This design was run with modified .lib files in place of the original ASAP7 PDK's. Gate delays, capacitances and power were changed (see the excerpt below), so these are not the results of the original ASAP7. The PDK's .lef, .gds and wire RC files are unchanged.

`config.mk`:
```
export PLATFORM = asap7
export DESIGN_NAME = mem_arbiter
export DESIGN_NICKNAME = d
export VERILOG_FILES = /design/src/rtl/mem_arb_pkg.sv /design/src/rtl/rr_arbiter2.sv /design/src/rtl/mem_arbiter.sv
export SDC_FILE = /design/constraint.sdc
export NUM_CORES = 1
export LEC_CHECK = 0
export BC_NLDM_LIB_FILES = /design/modified/asap7sc7p5t_AO_RVT_FF_nldm_211120.lib /design/modified/asap7sc7p5t_INVBUF_RVT_FF_nldm_220122.lib /design/modified/asap7sc7p5t_OA_RVT_FF_nldm_211120.lib /design/modified/asap7sc7p5t_SIMPLE_RVT_FF_nldm_211120.lib /design/modified/asap7sc7p5t_SEQ_RVT_FF_nldm_220123.lib
export BUFFER_PORTS_ARGS = -buffer_cell BUFx2_ASAP7_75t_R
export CAP_MARGIN = 20
export CORE_MARGIN = 0.75
export CORE_UTILIZATION = 50
export CORNER = BC
export CTS_CLUSTER_DIAMETER = 5
export DETAILED_ROUTE_END_ITERATION = 7
export PLACE_DENSITY_LB_ADDON = 0.3
export SLEW_MARGIN = 0
export SYNTH_ARGS = -nofsm -noshare
export SYNTH_HDL_FRONTEND = slang
export SYNTH_HIERARCHICAL = 1
export SYNTH_MINIMUM_KEEP_SIZE = 0
export SYNTH_SLANG_ARGS = --single-unit
```
`constraint.sdc`:
```
# times in ps, capacitances in fF
create_clock -name clk -period 290 [get_ports clk]
set_clock_uncertainty 10 [all_clocks]
set_input_delay 72.5 -clock clk [delete_from_list [all_inputs] [get_ports clk]]
set_output_delay 72.5 -clock clk [all_outputs]
set_load 5 [all_outputs]
```
`src/rtl/mem_arb_pkg.sv`:
```
// Shared types and constants for the two-port main-memory arbiter.
// Line geometry, port indices and the sequencer state encoding live here.
package mem_arb_pkg;

  localparam int BURST    = 4;
  localparam int BEAT_W   = $clog2(BURST);
  localparam int LINE_OFF = BEAT_W + 2;

  localparam int PORT_I = 0;
  localparam int PORT_D = 1;

  typedef enum logic [2:0] {
    ST_IDLE,
    ST_CMD,
    ST_WAIT,
    ST_XFER,
    ST_DONE
  } state_t;

endpackage

```
`src/rtl/rr_arbiter2.sv`:
```
// Two-way round-robin picker; on a tie the port that was not granted last wins.
module rr_arbiter2 (
  input  logic [1:0] req,
  input  logic       last,
  output logic [1:0] win
);

  always_comb begin
    win = req;
    if (req == 2'b11) win = last ? 2'b01 : 2'b10;
  end

endmodule

```
`src/rtl/mem_arbiter.sv`:
```
// Shares one main-memory port between the I-cache (port 0) and D-cache (port 1),
// sequencing full-line bursts with the ready_mem stall handshake.
module mem_arbiter
  import mem_arb_pkg::*;
#(
  parameter int ADDR_W = 32,
  parameter int DATA_W = 32
) (
  input  logic              clk,
  input  logic              reset,
  input  logic [1:0]        rd_req,
  input  logic [1:0]        wr_req,
  input  logic [ADDR_W-1:0] addr0,
  input  logic [ADDR_W-1:0] addr1,
  input  logic [DATA_W-1:0] wdata0,
  input  logic [DATA_W-1:0] wdata1,
  output logic [1:0]        gnt,
  output logic [1:0]        done,
  output logic [1:0]        rvalid,
  output logic [DATA_W-1:0] rdata,
  output logic [BEAT_W-1:0] beat,
  input  logic              ready_mem,
  input  logic [DATA_W-1:0] rdata_mem,
  output logic              read_mem,
  output logic              write_mem,
  output logic [ADDR_W-1:0] addr_mem,
  output logic [DATA_W-1:0] wdata_mem,
  output state_t            state_dbg
);

  // Handshake: a port holds rd_req/wr_req until its done pulse; memory accepts a
  // command by dropping ready_mem, then every cycle with ready_mem=1 in XFER is one beat.

  localparam logic [ADDR_W-1:0] LINE_MASK = ADDR_W'((1 << LINE_OFF) - 1);

  state_t      state;
  logic        last_q;
  logic        port_q;
  logic [1:0]  req;
  logic [1:0]  win;
  logic        win_port;
  logic [ADDR_W-1:0] win_addr;

  assign req      = rd_req | wr_req;
  assign win_port = win[1];
  assign win_addr = win_port ? addr1 : addr0;
  assign state_dbg = state;

  // The granted port presents the word for the current beat directly.
  assign wdata_mem = write_mem ? (port_q ? wdata1 : wdata0) : '0;

  rr_arbiter2 u_rr (
    .req  (req),
    .last (last_q),
    .win  (win)
  );

  always_ff @(posedge clk) begin
    if (!reset) begin
      state     <= ST_IDLE;
      last_q    <= 1'b1;
      port_q    <= 1'b0;
      gnt       <= '0;
      done      <= '0;
      rvalid    <= '0;
      rdata     <= '0;
      beat      <= '0;
      read_mem  <= 1'b0;
      write_mem <= 1'b0;
      addr_mem  <= '0;
    end else begin
      done   <= '0;
      rvalid <= '0;
      case (state)
        ST_IDLE: begin
          if (|req) begin
            port_q    <= win_port;
            gnt       <= win;
            write_mem <= wr_req[win_port];
            read_mem  <= ~wr_req[win_port];
            addr_mem  <= win_addr & ~LINE_MASK;
            beat      <= '0;
            state     <= ST_CMD;
          end
        end
        ST_CMD: begin
          if (!ready_mem) state <= ST_WAIT;
        end
        ST_WAIT: begin
          if (ready_mem) state <= ST_XFER;
        end
        ST_XFER: begin
          if (ready_mem) begin
            if (read_mem) begin
              rdata  <= rdata_mem;
              rvalid <= gnt;
            end
            if (beat == BEAT_W'(BURST - 1)) begin
              beat      <= '0;
              read_mem  <= 1'b0;
              write_mem <= 1'b0;
              gnt       <= '0;
              done      <= gnt;
              state     <= ST_DONE;
            end else begin
              beat     <= beat + BEAT_W'(1);
              addr_mem <= addr_mem + ADDR_W'(4);
            end
          end
        end
        ST_DONE: begin
          last_q <= port_q;
          state  <= ST_IDLE;
        end
        default: state <= ST_IDLE;
      endcase
    end
  end

endmodule

```
`asap7_excerpts/config.mk`:
```
# From asap7/config.mk (excerpt)
# The design's config.mk overrides what is set with ?=.
export DONT_USE_CELLS          = *x1p*_ASAP7* *xp*_ASAP7*
export DONT_USE_CELLS          += SDF* ICG*
export MIN_ROUTING_LAYER       ?= M2
export MIN_CLK_ROUTING_LAYER   ?= M4
export MAX_ROUTING_LAYER       ?= M7
```
`asap7_excerpts/tech.lef`:
```
# From asap7/lef/asap7_tech_1x_201209.lef (excerpt)
LAYER M1
  TYPE ROUTING ;
  DIRECTION VERTICAL ;
  PITCH 0.036 ;
  WIDTH 0.018 ;
END M1
LAYER M2
  TYPE ROUTING ;
  DIRECTION HORIZONTAL ;
  WIDTH 0.018 ;
  PITCH 0.045 0.036 ;
END M2
LAYER M3
  TYPE ROUTING ;
  DIRECTION VERTICAL ;
  PITCH 0.036 ;
  WIDTH 0.018 ;
END M3
LAYER M4
  TYPE ROUTING ;
  DIRECTION HORIZONTAL ;
  PITCH 0.048 ;
  WIDTH 0.024 ;
END M4
LAYER M5
  TYPE ROUTING ;
  DIRECTION VERTICAL ;
  PITCH 0.048 ;
  WIDTH 0.024 ;
END M5
LAYER M6
  TYPE ROUTING ;
  DIRECTION HORIZONTAL ;
  PITCH 0.064 ;
  WIDTH 0.032 ;
END M6
LAYER M7
  TYPE ROUTING ;
  DIRECTION VERTICAL ;
  PITCH 0.064 ;
  WIDTH 0.032 ;
  TYPE ROUTING ;
  DIRECTION VERTICAL ;
END M7
# From asap7/lef/asap7sc7p5t_28_R_1x_220121a.lef (excerpt)
SITE asap7sc7p5t
  CLASS CORE ;
  SIZE 0.054 BY 0.270 ;
END asap7sc7p5t
```
`asap7_excerpts/setRC.tcl`:
```
# From asap7/setRC.tcl (excerpt)
# kohm/um and fF/um, for estimates until the routed wires are extracted.
set_layer_rc -layer M2 -resistance 4.62311E-02 -capacitance 1.84542E-01
set_layer_rc -layer M3 -resistance 3.63251E-02 -capacitance 1.53955E-01
set_layer_rc -layer M4 -resistance 2.03083E-02 -capacitance 1.89434E-01
set_layer_rc -layer M5 -resistance 1.93005E-02 -capacitance 1.71593E-01
set_layer_rc -layer M6 -resistance 1.18619E-02 -capacitance 1.76146E-01
set_layer_rc -layer M7 -resistance 1.25311E-02 -capacitance 1.47030E-01
set_wire_rc -signal -resistance 3.23151E-02 -capacitance 1.73323E-01
set_wire_rc -clock -resistance 5.13971E-02 -capacitance 1.44549E-01
```
`asap7_excerpts/modified/cells.lib`:
```
/* modified .lib (not the original values) */
/* An excerpt, not the whole library; the values are the modified ones that the flow read. Cells:
   for some kinds of gate, the type with the most total area after synthesis (run 1). Some cells of
   the worst setup path after layout (run 1) are included. Delay tables are given for some arcs of
   that path, cut to the rows and columns near its slews and loads. Further tables are examples,
   with their first few index points only. All files have the units and conditions of the first.
   Other cells, attributes and tables are omitted. */
/* /design/modified/asap7sc7p5t_AO_RVT_FF_nldm_211120.lib (modified) */
library (asap7sc7p5t_AO_RVT_FF_nldm_211120) {
  delay_model : table_lookup;
  capacitive_load_unit (1,ff);
  leakage_power_unit : "1pW";
  time_unit : "1ps";
  voltage_unit : "1V";
  nom_voltage : 0.77;
  lu_table_template (delay_template_7x7_x1) {
    variable_1 : input_net_transition;
    variable_2 : total_output_net_capacitance;
  }
  power_lut_template (power_template_7x7_x1) {
    variable_1 : input_transition_time;
    variable_2 : total_output_net_capacitance;
  }
  cell (AO21x1_ASAP7_75t_R) {
    area : 0.08748;
    leakage_power () {
      value : 121.382;
    }
    pin (Y) {
      direction : output;
      function : "(A1 * A2) + (B)";
      max_capacitance : 46.08;
      timing () {
        related_pin : "A1";
        timing_sense : positive_unate;
        timing_type : combinational;
        cell_fall (delay_template_7x7_x1) {
          index_1 ("80, 160");
          index_2 ("0.72, 1.44, 2.88");
          values ( \
            "26.556, 28.7601, 32.2948", \
            "34.7216, 37.0815, 40.865" \
          );
        }
      }
      internal_power () {
        related_pin : "B";
        when : "(!A1 * !A2)";
        rise_power (power_template_7x7_x1) {
          index_1 ("5, 10");
          index_2 ("0.72, 1.44");
          values ( \
            "0.149476, 0.156508", \
            "0.142298, 0.148085" \
          );
        }
      }
    }
    pin (A1) {
      direction : input;
      capacitance : 0.440206;
    }
    pin (A2) {
      direction : input;
      capacitance : 0.450263;
    }
    pin (B) {
      direction : input;
      capacitance : 0.450469;
    }
  }
}
/* /design/modified/asap7sc7p5t_INVBUF_RVT_FF_nldm_220122.lib (modified) */
library (asap7sc7p5t_INVBUF_RVT_FF_nldm_211120) {
  lu_table_template (delay_template_7x7_x1) {
    variable_1 : input_net_transition;
    variable_2 : total_output_net_capacitance;
  }
  cell (BUFx2_ASAP7_75t_R) {
    area : 0.0729;
    leakage_power () {
      value : 197.441;
    }
    pin (Y) {
      direction : output;
      function : "A";
      max_capacitance : 92.16;
      timing () {
        related_pin : "A";
        timing_sense : positive_unate;
        timing_type : combinational;
        cell_fall (delay_template_7x7_x1) {
          index_1 ("5, 10");
          index_2 ("2.88, 5.76, 11.52");
          values ( \
            "9.51935, 11.8468, 16.0814", \
            "10.5195, 12.8291, 17.0624" \
          );
        }
      }
    }
    pin (A) {
      direction : input;
      capacitance : 0.542419;
    }
  }
  cell (BUFx3_ASAP7_75t_R) {
    area : 0.08748;
    pin (Y) {
      direction : output;
      function : "A";
      max_capacitance : 92.16;
      timing () {
        related_pin : "A";
        timing_sense : positive_unate;
        timing_type : combinational;
        cell_rise (delay_template_7x7_x1) {
          index_1 ("5, 10");
          index_2 ("11.52, 23.04");
          values ( \
            "13.1048, 19.3771", \
            "14.0126, 20.2859" \
          );
        }
      }
    }
    pin (A) {
      direction : input;
      capacitance : 0.651902;
    }
  }
  cell (INVx1_ASAP7_75t_R) {
    area : 0.04374;
    leakage_power () {
      value : 74.3649;
    }
    pin (Y) {
      direction : output;
      function : "!A";
      max_capacitance : 46.08;
      timing () {
        related_pin : "A";
        timing_sense : negative_unate;
        timing_type : combinational;
        cell_fall (delay_template_7x7_x1) {
          index_1 ("10, 20, 40, 80");
          index_2 ("11.52, 23.04");
          values ( \
            "23.1292, 42.7841", \
            "25.4822, 45.1665", \
            "30.2711, 49.9291", \
            "39.2459, 59.2864" \
          );
        }
      }
    }
    pin (A) {
      direction : input;
      capacitance : 0.519624;
    }
  }
}
/* /design/modified/asap7sc7p5t_OA_RVT_FF_nldm_211120.lib (modified) */
library (asap7sc7p5t_OA_RVT_FF_nldm_211120) {
  lu_table_template (delay_template_7x7_x1) {
    variable_1 : input_net_transition;
    variable_2 : total_output_net_capacitance;
  }
  cell (OA211x2_ASAP7_75t_R) {
    area : 0.11664;
    leakage_power () {
      value : 177.989;
    }
    pin (Y) {
      direction : output;
      function : "(A1 * B * C) + (A2 * B * C)";
      max_capacitance : 92.16;
      timing () {
        related_pin : "A1";
        timing_sense : positive_unate;
        timing_type : combinational;
        cell_rise (delay_template_7x7_x1) {
          index_1 ("5, 10");
          index_2 ("1.44, 2.88");
          values ( \
            "11.809, 13.5685", \
            "12.675, 14.3762" \
          );
        }
      }
    }
    pin (A1) {
      direction : input;
      capacitance : 0.519519;
    }
    pin (A2) {
      direction : input;
      capacitance : 0.547602;
    }
    pin (B) {
      direction : input;
      capacitance : 0.419536;
    }
    pin (C) {
      direction : input;
      capacitance : 0.429371;
    }
  }
}
/* /design/modified/asap7sc7p5t_SIMPLE_RVT_FF_nldm_211120.lib (modified) */
library (asap7sc7p5t_SIMPLE_RVT_FF_nldm_250407) {
  lu_table_template (delay_template_7x7) {
    variable_1 : input_net_transition;
    variable_2 : total_output_net_capacitance;
  }
  power_lut_template (power_template_7x7) {
    variable_1 : input_transition_time;
    variable_2 : total_output_net_capacitance;
  }
  cell (AND2x2_ASAP7_75t_R) {
    area : 0.08748;
    cell_leakage_power : 173.64;
    leakage_power () {
      value : 173.64;
    }
    pin (Y) {
      direction : output;
      function : "(A * B)";
      max_capacitance : 92.16;
      timing () {
        related_pin : "B";
        timing_sense : positive_unate;
        timing_type : combinational;
        cell_fall (delay_template_7x7) {
          index_1 ("5, 10");
          index_2 ("1.44, 2.88, 5.76");
          values ( \
            "7.93976, 9.21838, 11.396", \
            "8.87575, 10.1545, 12.3341" \
          );
        }
      }
      internal_power () {
        related_pin : "B";
        rise_power (power_template_7x7) {
          index_1 ("5, 10");
          index_2 ("1.44, 2.88");
          values ( \
            "0.698744, 0.722077", \
            "0.688178, 0.708574" \
          );
        }
      }
    }
    pin (A) {
      direction : input;
      capacitance : 0.542906;
    }
    pin (B) {
      direction : input;
      capacitance : 0.553931;
    }
  }
  cell (NAND2x1_ASAP7_75t_R) {
    area : 0.08748;
    cell_leakage_power : 121.948;
    leakage_power () {
      value : 121.948;
    }
    pin (Y) {
      direction : output;
      function : "(!A) + (!B)";
      max_capacitance : 46.08;
      timing () {
        related_pin : "A";
        timing_sense : negative_unate;
        timing_type : combinational;
        cell_rise (delay_template_7x7) {
          index_1 ("5, 10, 20");
          index_2 ("0.72, 1.44");
          values ( \
            "6.5917, 8.29362", \
            "7.98488, 9.69697", \
            "10.4502, 12.4873" \
          );
        }
      }
    }
    pin (A) {
      direction : input;
      capacitance : 0.820025;
    }
    pin (B) {
      direction : input;
      capacitance : 0.821218;
    }
  }
  cell (NOR2x1_ASAP7_75t_R) {
    area : 0.08748;
    cell_leakage_power : 59.176;
    leakage_power () {
      value : 59.176;
    }
    pin (Y) {
      direction : output;
      function : "(!A * !B)";
      max_capacitance : 46.08;
      timing () {
        related_pin : "A";
        timing_sense : negative_unate;
        timing_type : combinational;
        cell_rise (delay_template_7x7) {
          index_1 ("5, 10");
          index_2 ("0.72, 1.44, 2.88");
          values ( \
            "4.46188, 5.70414, 8.13384", \
            "5.26333, 6.54524, 8.9871" \
          );
        }
      }
    }
    pin (A) {
      direction : input;
      capacitance : 0.795291;
    }
    pin (B) {
      direction : input;
      capacitance : 0.806059;
    }
  }
  cell (OR2x2_ASAP7_75t_R) {
    area : 0.08748;
    cell_leakage_power : 196.51;
    leakage_power () {
      value : 196.51;
    }
    pin (Y) {
      direction : output;
      function : "(A) + (B)";
      max_capacitance : 92.16;
      timing () {
        related_pin : "A";
        timing_sense : positive_unate;
        timing_type : combinational;
        cell_rise (delay_template_7x7) {
          index_1 ("5, 10");
          index_2 ("1.44, 2.88");
          values ( \
            "10.2843, 11.9801", \
            "11.408, 13.0994" \
          );
        }
      }
    }
    pin (A) {
      direction : input;
      capacitance : 0.459295;
    }
    pin (B) {
      direction : input;
      capacitance : 0.457634;
    }
  }
  cell (TIELOx1_ASAP7_75t_R) {
    area : 0.04374;
    cell_leakage_power : 2.48533;
    leakage_power () {
      value : 2.48533;
    }
    pin (L) {
      direction : output;
      function : "0";
    }
  }
}
/* /design/modified/asap7sc7p5t_SEQ_RVT_FF_nldm_220123.lib (modified) */
library (asap7sc7p5t_SEQ_RVT_FF_nldm_220123) {
  lu_table_template (delay_template_7x7) {
    variable_1 : input_net_transition;
    variable_2 : total_output_net_capacitance;
  }
  power_lut_template (passive_power_template_7x1) {
    variable_1 : input_transition_time;
  }
  cell (DFFHQNx1_ASAP7_75t_R) {
    area : 0.2916;
    leakage_power () {
      value : 236.596;
    }
    pin (QN) {
      direction : output;
      function : "IQN";
      max_capacitance : 46.08;
      timing () {
        related_pin : "CLK";
        timing_sense : non_unate;
        timing_type : rising_edge;
        cell_rise (delay_template_7x7) {
          index_1 ("10, 20");
          index_2 ("0.72, 1.44");
          values ( \
            "24.3762, 26.6473", \
            "26.1453, 28.4452" \
          );
        }
      }
    }
    pin (CLK) {
      direction : input;
      capacitance : 0.475029;
      internal_power () {
        when : "(!D * !QN)";
        fall_power (passive_power_template_7x1) {
          index_1 ("5, 10");
          values ( \
            "0.576651, 0.571996" \
          );
        }
      }
    }
    pin (D) {
      direction : input;
      capacitance : 0.565429;
    }
    ff (IQN,IQNN) {
      clocked_on : "CLK";
      next_state : "!D";
    }
  }
}
```
(results with the modified .lib)
* After elaboration in Yosys (flattened, before gate mapping)
Cells that the tools add are included.
Cells by class: magnitude comparators 1, bitwise gates (word level) 2, reduce and logical (&&, ||, !) cells 11, add/sub/neg operators 2, eq/ne operators 12, mux-type cells 31
Operator list (count):
- $mux W32 | 6
- $pmux W32 S2 | 1
- $add A32 B3 Y32 const B | 1
- $mux W2 | 8
- $reduce_and A4 Y1 | 4
- $mux W3 | 5
- $ne A2 B2 Y1 const B | 6
- $pmux W3 S4 | 1
- $pmux W2 S2 | 2
- $eq A3 B2 Y1 const B | 2
- $mux W1 | 6
- $reduce_and A3 Y1 | 2
- $reduce_and A5 Y1 | 1
- $eq A2 B2 Y1 const B | 2
- $pmux W1 S2 | 2
- $eq A3 B1 Y1 const B | 1
- $eq A3 B3 Y1 const B | 1
- $logic_not A3 Y1 | 1
- $add A2 B1 Y2 const B | 1
- $lt A1 B2 Y1 const B | 1
- $or A2 B2 Y2 | 1
- $reduce_and A2 Y1 | 1
- $reduce_bool A2 Y1 | 1
- $reduce_or A2 Y1 | 1
- $not A1 Y1 | 1
Storage, ports and cells: input bits 167, word-level logic and storage cells 70, output and inout port bits 109, register bits 79

* Depth between registers and ports, before layout
Gate-level depths: netlist (run 1).
depth after elaboration 8, gate-level depth with buffers 9

* Modules after synthesis
The synthesis (run 1) kept the hierarchy.
By module, submodules not included:
- mem_arbiter | area each 73.556 µm², sequential area each 22.453 µm², cells an instance 663, times used 1
- rr_arbiter2 | area each 0.277 µm², sequential area each 0.000 µm², cells an instance 3, times used 1

* Worst setup path after synthesis (run 1)
Ideal clock, no wire load.
kind input-to-reg, start point in wr_req[1], end point reg addr_mem[2], arrival time 177.7 ps, library setup time 10.1 ps, stages 8, path slack 92.1 ps, cell sequence OR4x1 AO32x1 BUFx2 OAI21x1 BUFx2 BUFx2 AO21x1 AND2x2
On the way: cells in the longest elaborated chain, start to end 4
Ends and longest elaborated chain:
- start, declared | line mem_arbiter.sv:12 | input logic [1:0] wr_req,
- $or A2 B2 Y2 | line mem_arbiter.sv:44 | assign req = rd_req | wr_req;
- $reduce_or A2 Y1 | line mem_arbiter.sv:76 | if (|req) begin
- $ne A2 B2 Y1 (no line)
- $reduce_and A4 Y1 (no line)
- end signal, assigned | line mem_arbiter.sv:81 | addr_mem <= win_addr & ~LINE_MASK;
- end signal, assigned | line mem_arbiter.sv:107 | addr_mem <= addr_mem + ADDR_W'(4);
- end, declared | line mem_arbiter.sv:26 | output logic [ADDR_W-1:0] addr_mem,
Every way passes these cells. A chain may end at the register's enable or synchronous reset.

* Worst setup path after layout (run 1)
start point reg port_q, end point out wdata_mem[23]
On the way: cells in the longest elaborated chain, start to end 2
Ends and longest elaborated chain:
- start, declared | line mem_arbiter.sv:38 | logic port_q;
- start signal, assigned | line mem_arbiter.sv:77 | port_q <= win_port;
- $mux W32 (2 in a row) | line mem_arbiter.sv:50 | assign wdata_mem = write_mem ? (port_q ? wdata1 : wdata0) : '0;
- end, declared | line mem_arbiter.sv:27 | output logic [DATA_W-1:0] wdata_mem,
Every way passes these cells.

* Use of the excerpt's cells after synthesis (run 1)
Cells by type:
- DFFHQNx1 | count 77, total area 22.453 µm²
- AND2x2 | count 101, total area 8.835 µm²
- AO21x1 | count 85, total area 7.436 µm²
- OA211x2 | count 45, total area 5.249 µm²
- BUFx2 | count 53, total area 3.864 µm²
- INVx1 | count 85, total area 3.718 µm²
- OR2x2 | count 41, total area 3.587 µm²
- NAND2x1 | count 16, total area 1.400 µm²
- NOR2x1 | count 9, total area 0.787 µm²
- BUFx3 | count 1, total area 0.087 µm²
- TIELOx1 | count 1, total area 0.044 µm²
- other types (19) | count 152, total area 16.373 µm²
- total | count 666, total area 73.833 µm²

* Cell delays on the worst setup path of the routed design (run 1)
Loads are pin plus wire capacitance. Wire resistance can move a delay away from a plain table lookup.
Launch: kind reg-to-output, launch clock arrival 27.7 ps
Arcs:
- DFFHQNx1 | pins CLK -> QN, edge in and out rise -> rise, input wire delay 0.0 ps, slew at the input 11.6 ps, fanout 1, load capacitance 0.67 fF, cell delay 24.5 ps, output arrival 52.1 ps
- BUFx3 | pins A -> Y, edge in and out rise -> rise, input wire delay 0.0 ps, slew at the input 8.3 ps, fanout 33, load capacitance 21.68 fF, cell delay 16.3 ps, output arrival 68.5 ps
- INVx1 | pins A -> Y, edge in and out rise -> fall, input wire delay 4.1 ps, slew at the input 33.6 ps, fanout 34, load capacitance 19.51 fF, cell delay 40.0 ps, output arrival 112.7 ps
- AO21x1 | pins A1 -> Y, edge in and out fall -> fall, input wire delay 5.3 ps, slew at the input 80.8 ps, fanout 1, load capacitance 0.83 fF, cell delay 27.0 ps, output arrival 144.9 ps
- AND2x2 | pins B -> Y, edge in and out fall -> fall, input wire delay 0.1 ps, slew at the input 8.6 ps, fanout 1, load capacitance 0.67 fF, cell delay 7.9 ps, output arrival 152.9 ps
- BUFx2 | pins A -> Y, edge in and out fall -> fall, input wire delay 0.1 ps, slew at the input 4.7 ps, fanout 1, load capacitance 5.22 fF, cell delay 11.1 ps, output arrival 164.0 ps
End of the path: arrival time 164.5 ps, data required time 207.5 ps, path slack 43.0 ps

(results with the modified .lib)
==> results of run 1 <==
flip-flops by register name, indices dropped and copies added (netlist names), 2 cells and up:
signal	flops
gnt	2
rvalid	2
addr_mem	30
rdata	32
beat	2
state_dbg	3
done	2
cells in the final DEF, fill, tap and decap left out, drive strengths merged:
cell and instances:
OAI21 10, AND4 4, OR2 41, AOI21 8, OR5 6, BUF 282
OR3 17, TIELO 2, OA21 41, INV 88, AOI221 2, OAI22 1
AND3 19, OA211 45, AND5 1, AO22 3, NAND2 16, CKINVDC 3
AOI211 3, AO21 85, AO32 12, NOR2 9, AND2 101, DFFHQN 77
OR4 17, NOR3 2, AO33 1, AO221 3
metal layers:
metal / track usage, % / part of all wire (%) / up-vias
M2: 25.7 / 33 / 3383
M5: 4.78 / 6.6 / 0
M6: 0 / 0 / 0
M4: 4.59 / 15 / 153
M7: 0 / 0 / -
M1: - / - / 2717
M3: 23.8 / 46 / 587
area by class of cell:
class	count	area (sq um)	area share (%)
Inverter	86	3.78	3.98
Timing Repair Buffer	271	19.8	20.9
Tap cell	88	2.57	2.70
Clock inverter	5	1.22	1.29
Sequential cell	77	22.5	23.6
Tie cell	2	0.0875	0.0921
Clock buffer	11	1.56	1.64
Multi-Input combinational cell	447	43.5	45.8
worst max-delay path, delay by kind of cell (launching register included):
family	cells	cell delay [ps]
AO/OA/AOI/OAI	1	27
buffers and inverters	3	67
flip-flops	1	24
AND/OR/NAND/NOR	1	8
logic make-up (layout without fill, tap and decap cells):
family,after synthesis,count (layout),synth area share [%]
other,1,2,0.0592
AO/OA/AOI/OAI,214,214,30.4
buffers and inverters,141,373,10.7
AND/OR/NAND/NOR,233,233,28.5
flip-flops,77,77,30.4
worst paths after layout:
path,start,end,cells after the start
max,port_q$_SDFFE_PN0P_,wdata_mem[23],5
min,gnt[0]$_SDFFE_PN0P_,done[0]$_SDFF_PN0_,1
max reg2reg,state_dbg[2]$_SDFFE_PN0P_,addr_mem[11]$_SDFFE_PN0P_,5
min reg2reg,gnt[0]$_SDFFE_PN0P_,done[0]$_SDFF_PN0_,1
per-stage QoR:
step	area, sq um	hold slack (ps)	worst slack (ps)	total power, W	util (%)
2_1_floorplan	73.9	12.0	92.1	0.000670	-
3_3_place_gp	92.2	12.2	66.7	0.000749	64.2
3_5_place_dp	92.2	12.6	66.3	0.000754	64.2
4_1_cts	95.0	11.6	46.8	0.00102	66.1
5_1_grt	95.0	12.7	35.3	0.00105	66.1
6_report	95.0	11.9	43.0	0.00102	66.1
power by group through the flow:
stage,logic [W],clock network [W],registers (W)
final,0.000375,0.000277,0.000370
after CTS,0.000375,0.000280,0.000370
after global placement,0.000370,0,0.000379
after detailed placement,0.000375,0,0.000379
after floorplan,0.000294,0,0.000376
after global routing,0.000390,0.000293,0.000371
==> flow_summary.yaml, run 1 <==
power_and_ir_drop:
  internal-power_w: 0.000667
  p_sw_w: 0.000356
  p_leak_nw: 115
  p_seq_share_pct: 36.2
  p_per_area_mw_per_mm2: 10800
  swShare_pct: 34.8
  vdd_ir_drop_max_mv: 3.32
  combPwrFrac_pct: 36.7
  clkPwrFrac_pct: 27.1
worst_setup_path:
  critPathSlowestCell: "INVx1"
  criticalPathCategory: "reg2out"
  critPathArrivalTime_ps: 165
  cp-end-kind: "primary output"
  max_stage_delay_ps: 40
  r2r_slack_ps: 96
  start_kind: "register"
  crit_chain: "BUFx3, INVx1, AO21x1, AND2x2, BUFx2"
  cp.required_ps: 208
  crit_path_max_fanout: 34
sta:
  fmax_mhz: 4050
  slew_headroom_pct: 65.2
  rsz0062_at_grt: "false"
  setup_violations: 0
  fin_crit_sh_pct: 85.2
  worst_pin_slew_ps: 111
  hold_viol: 0
  layout_min_cycle_time_ps: 247
  tns_ps: 0
  slew_viol_final: 0
floorplan:
  num_io_pins: 276
  initial_core_util_pct: 51.4
  row_count: 44
  dieArea_sq_um: 186
  fp.dieH_um: 13.7
  die_w_um: 13.7
  core_area_sq_um: 144
logic_synthesis:
  synth_cells: 666
  synth_seq_cells: 77
  yosys.cell_count.top_type: "AND2x2"
  yosysSeqAreaShare_pct: 30.4
  yosysUniqueCellTypes: 30
  yosysWarnings: 33
  synth_top_area_share_pct: 30.4
  async_flop_share_pct: 0
  syn_area_per_cell_sq_um: 0.111
  syn_area_sq_um: 73.8
  synth_common_cells: "AND2x2 (101), AO21x1 (85), INVx1 (85)"
  synth_top_area_cell: "DFFHQNx1"
  synthTopCellsByArea: "DFFHQNx1 (30%), AND2x2 (12%), AO21x1 (10%)"
  yosys_most_used_dff: "DFFHQNx1"
route:
  wirelength_m2_um: 622
  drt_iter0_drc: 270
  post-route-drc-count: 0
  vias: 6840
  routed-wl-m3_um: 855
  routed_wl_um: 1880
  wire_per_inst_um: 1.90
  vias_per_cell: 6.93
  ant_nets: 0
  wl_m4_um: 275
  first_pass_iters: 4
clock_network:
  cts_tree: "built"
  clock_path_buffers: 2
  cts_resized: 0
  cts_num_sinks: 77
  ctsHoldBuffers: 0
  clkLatencyLatePin_ps: 28
  htree_levels: 3
  cts_setup_buffers: 0
  root_buffer: "BUFx4"
  cts_inserted_buffers: 9
  path_clk_slew_ps: 12
final_layout:
  layout.nets: 1061
  drive_above_1_share_pct: 57.5
  final_cells: 987
  area_delta_synth_final_pct: 28.6
  n_antenna_cell: 0
  fillers: 804
global_routing:
  grt_pass1_vias: 6562
  grt_use_total_pct: 12.1
  grt_start_max_net_pins: 77
  grt_pass1_wl_um: 2930
  overflow: 0
placement:
  portBuffers: 265
  dp.cells: 971
  gp_congestion: 0.589
  dp_hpwl_um: 1420
status:
  status: "complete, no violations"
hold_path:
  min_path_type: "reg2reg"
job:
  maxCapViolCount: 0
Note: power is estimated with default switching activity, not from simulation.
==> run 2: changes to the inputs <==
--- a/config.mk
+++ b/config.mk
@@ -13,7 +13,7 @@
 export CORNER = BC
 export CTS_CLUSTER_DIAMETER = 5
 export DETAILED_ROUTE_END_ITERATION = 7
-export PLACE_DENSITY_LB_ADDON = 0.3
+export PLACE_DENSITY_LB_ADDON = 0.1
 export SLEW_MARGIN = 0
 export SYNTH_ARGS = -nofsm -noshare
 export SYNTH_HDL_FRONTEND = slang
(results with the modified .lib)
==> run 2 against run 1 <==
Against the previous run: sequential power about the same; power increased by 1.4%; largest cell class unchanged; wire length decreased by 1.2%; combinational power about the same.
==> flow_summary.yaml, run 2 (same netlist as run 1, synthesis figures left out) <==
hold_path:
  min_path_type: "reg2reg"
  hp-start: "gnt[1]$_SDFFE_PN0P_"
worst_setup_path:
  rr_startpoint: "state_dbg[0]$_SDFFE_PN0P_"
  cp-end-kind: "primary output"
  criticalPathCategory: "reg2out"
  cp.required_ps: 208
  critPathArrivalTime_ps: 163
  startpoint: "port_q$_SDFFE_PN0P_"
  start_kind: "register"
  crit_path_max_fanout: 34
clock_network:
  cts_setup_buffers: 0
  cts_inserted_buffers: 9
  htree_levels: 3
  cts_tree: "built"
  path_clk_slew_ps: 12
  cts_resized: 0
  cts_num_sinks: 77
  root_buffer: "BUFx4"
  clkLatencyLatePin_ps: 29
  ctsHoldBuffers: 0
  clock_path_buffers: 2
route:
  routed_wl_um: 1850
  post-route-drc-count: 0
  routed-wl-m3_um: 828
  first_pass_iters: 4
  vias_per_cell: 6.87
  wl_m4_um: 228
  wire_per_inst_um: 1.88
  wirelength_m2_um: 665
  vias: 6783
  drt_iter0_drc: 207
  ant_nets: 0
sta:
  worst_pin_slew_ps: 134
  fmax_mhz: 4080
  slew_viol_final: 0
  slew_headroom_pct: 58.2
  hold_viol: 0
  setup_violations: 0
  layout_min_cycle_time_ps: 245
  fin_crit_sh_pct: 84.5
  tns_ps: 0
  rsz0062_at_grt: "false"
floorplan:
  num_io_pins: 276
  core_area_sq_um: 144
  dieArea_sq_um: 186
  initial_core_util_pct: 51.4
  die_w_um: 13.7
  fp.dieH_um: 13.7
  row_count: 44
power_and_ir_drop:
  vdd_ir_drop_max_mv: 2.88
  p_per_area_mw_per_mm2: 10900
  total_power_w: 0.00104
  p_leak_nw: 116
global_routing:
  grt_pass1_wl_um: 2880
  overflow: 0
  grt_pass1_vias: 6505
  grt_use_total_pct: 12.0
  grt_start_max_net_pins: 77
final_layout:
  fillers: 823
  final_common_cell: "BUFx2"
  largest_reg_flops: 32
  register_area_sq_um: 22.5
  drive_above_1_share_pct: 57.5
  n_antenna_cell: 0
  final_cell_mix: "BUFx2 (265), AND2x2 (101), INVx1 (85), AO21x1 (85), DFFHQNx1 (77)"
  area_delta_synth_final_pct: 29.2
  top_register: "rdata"
  layout.nets: 1061
  multi_input_area_sq_um: 43.5
job:
  maxCapViolCount: 0
status:
  status: "complete, no violations"
placement:
  dp_hpwl_um: 1400
  portBuffers: 265
  gp_congestion: 0.580
run 2: through the flow:
| step | setup WS (ps) | instance area, sq um | utilization [%] | cells | hold slack [ps] |
|---|---|---|---|---|---|
| after floorplan | 92.1 | 73.9 | - | 667 | 12.0 |
| after global placement | 66.3 | 92.2 | 64.2 | 971 | 12.2 |
| after detailed placement | 66.2 | 92.2 | 64.2 | 971 | 12.8 |
| after CTS | 43.2 | 95.4 | 66.4 | 987 | 12.7 |
| after global routing | 34.8 | 95.4 | 66.4 | 987 | 13.8 |
| final | 44.9 | 95.4 | 66.4 | 987 | 12.7 |
run 2: power by group:
part / switching, W / leakage [nW] / internal, W
sequential: 0.0000243 / 19.7 / 0.000345
clock: 0.000166 / 4.43 / 0.000127
combinational: 0.000176 / 91.6 / 0.000198
run 2: final cells by class:
class / count / area share (%)
flip-flops and latches: 77 / 23.5
clock inverters: 5 / 1.74
tie cells: 2 / 0.0917
multi-input cells: 447 / 45.6
repair buffers: 271 / 20.8
clock buffers: 11 / 1.64
inverters: 86 / 3.96
well taps: 88 / 2.69
run 2: per-layer routing:
metal  global-route usage, %  share of wire (%)
M2                      26.6                 36
M3                      22.9                 45
M4                      3.80                 12
M5                      5.38                7.0
M6                         0                  0
M7                         0                  0
run 2: worst max-delay path: stages, from the launching register on:
cell and delay, ps:
DFFHQNx1 25, BUFx3 15, INVx1 42, AO21x1 27, AND2x2 8, BUFx2 11
run 2: final timing paths:
kind	end	slack [ps]	depth (start not counted)
max	wdata_mem[8]	45	5
min	done[1]$_SDFF_PN0_	13	1
max reg2reg	rdata[26]$_SDFFE_PN0P_	91	8
min reg2reg	done[1]$_SDFF_PN0_	13	1
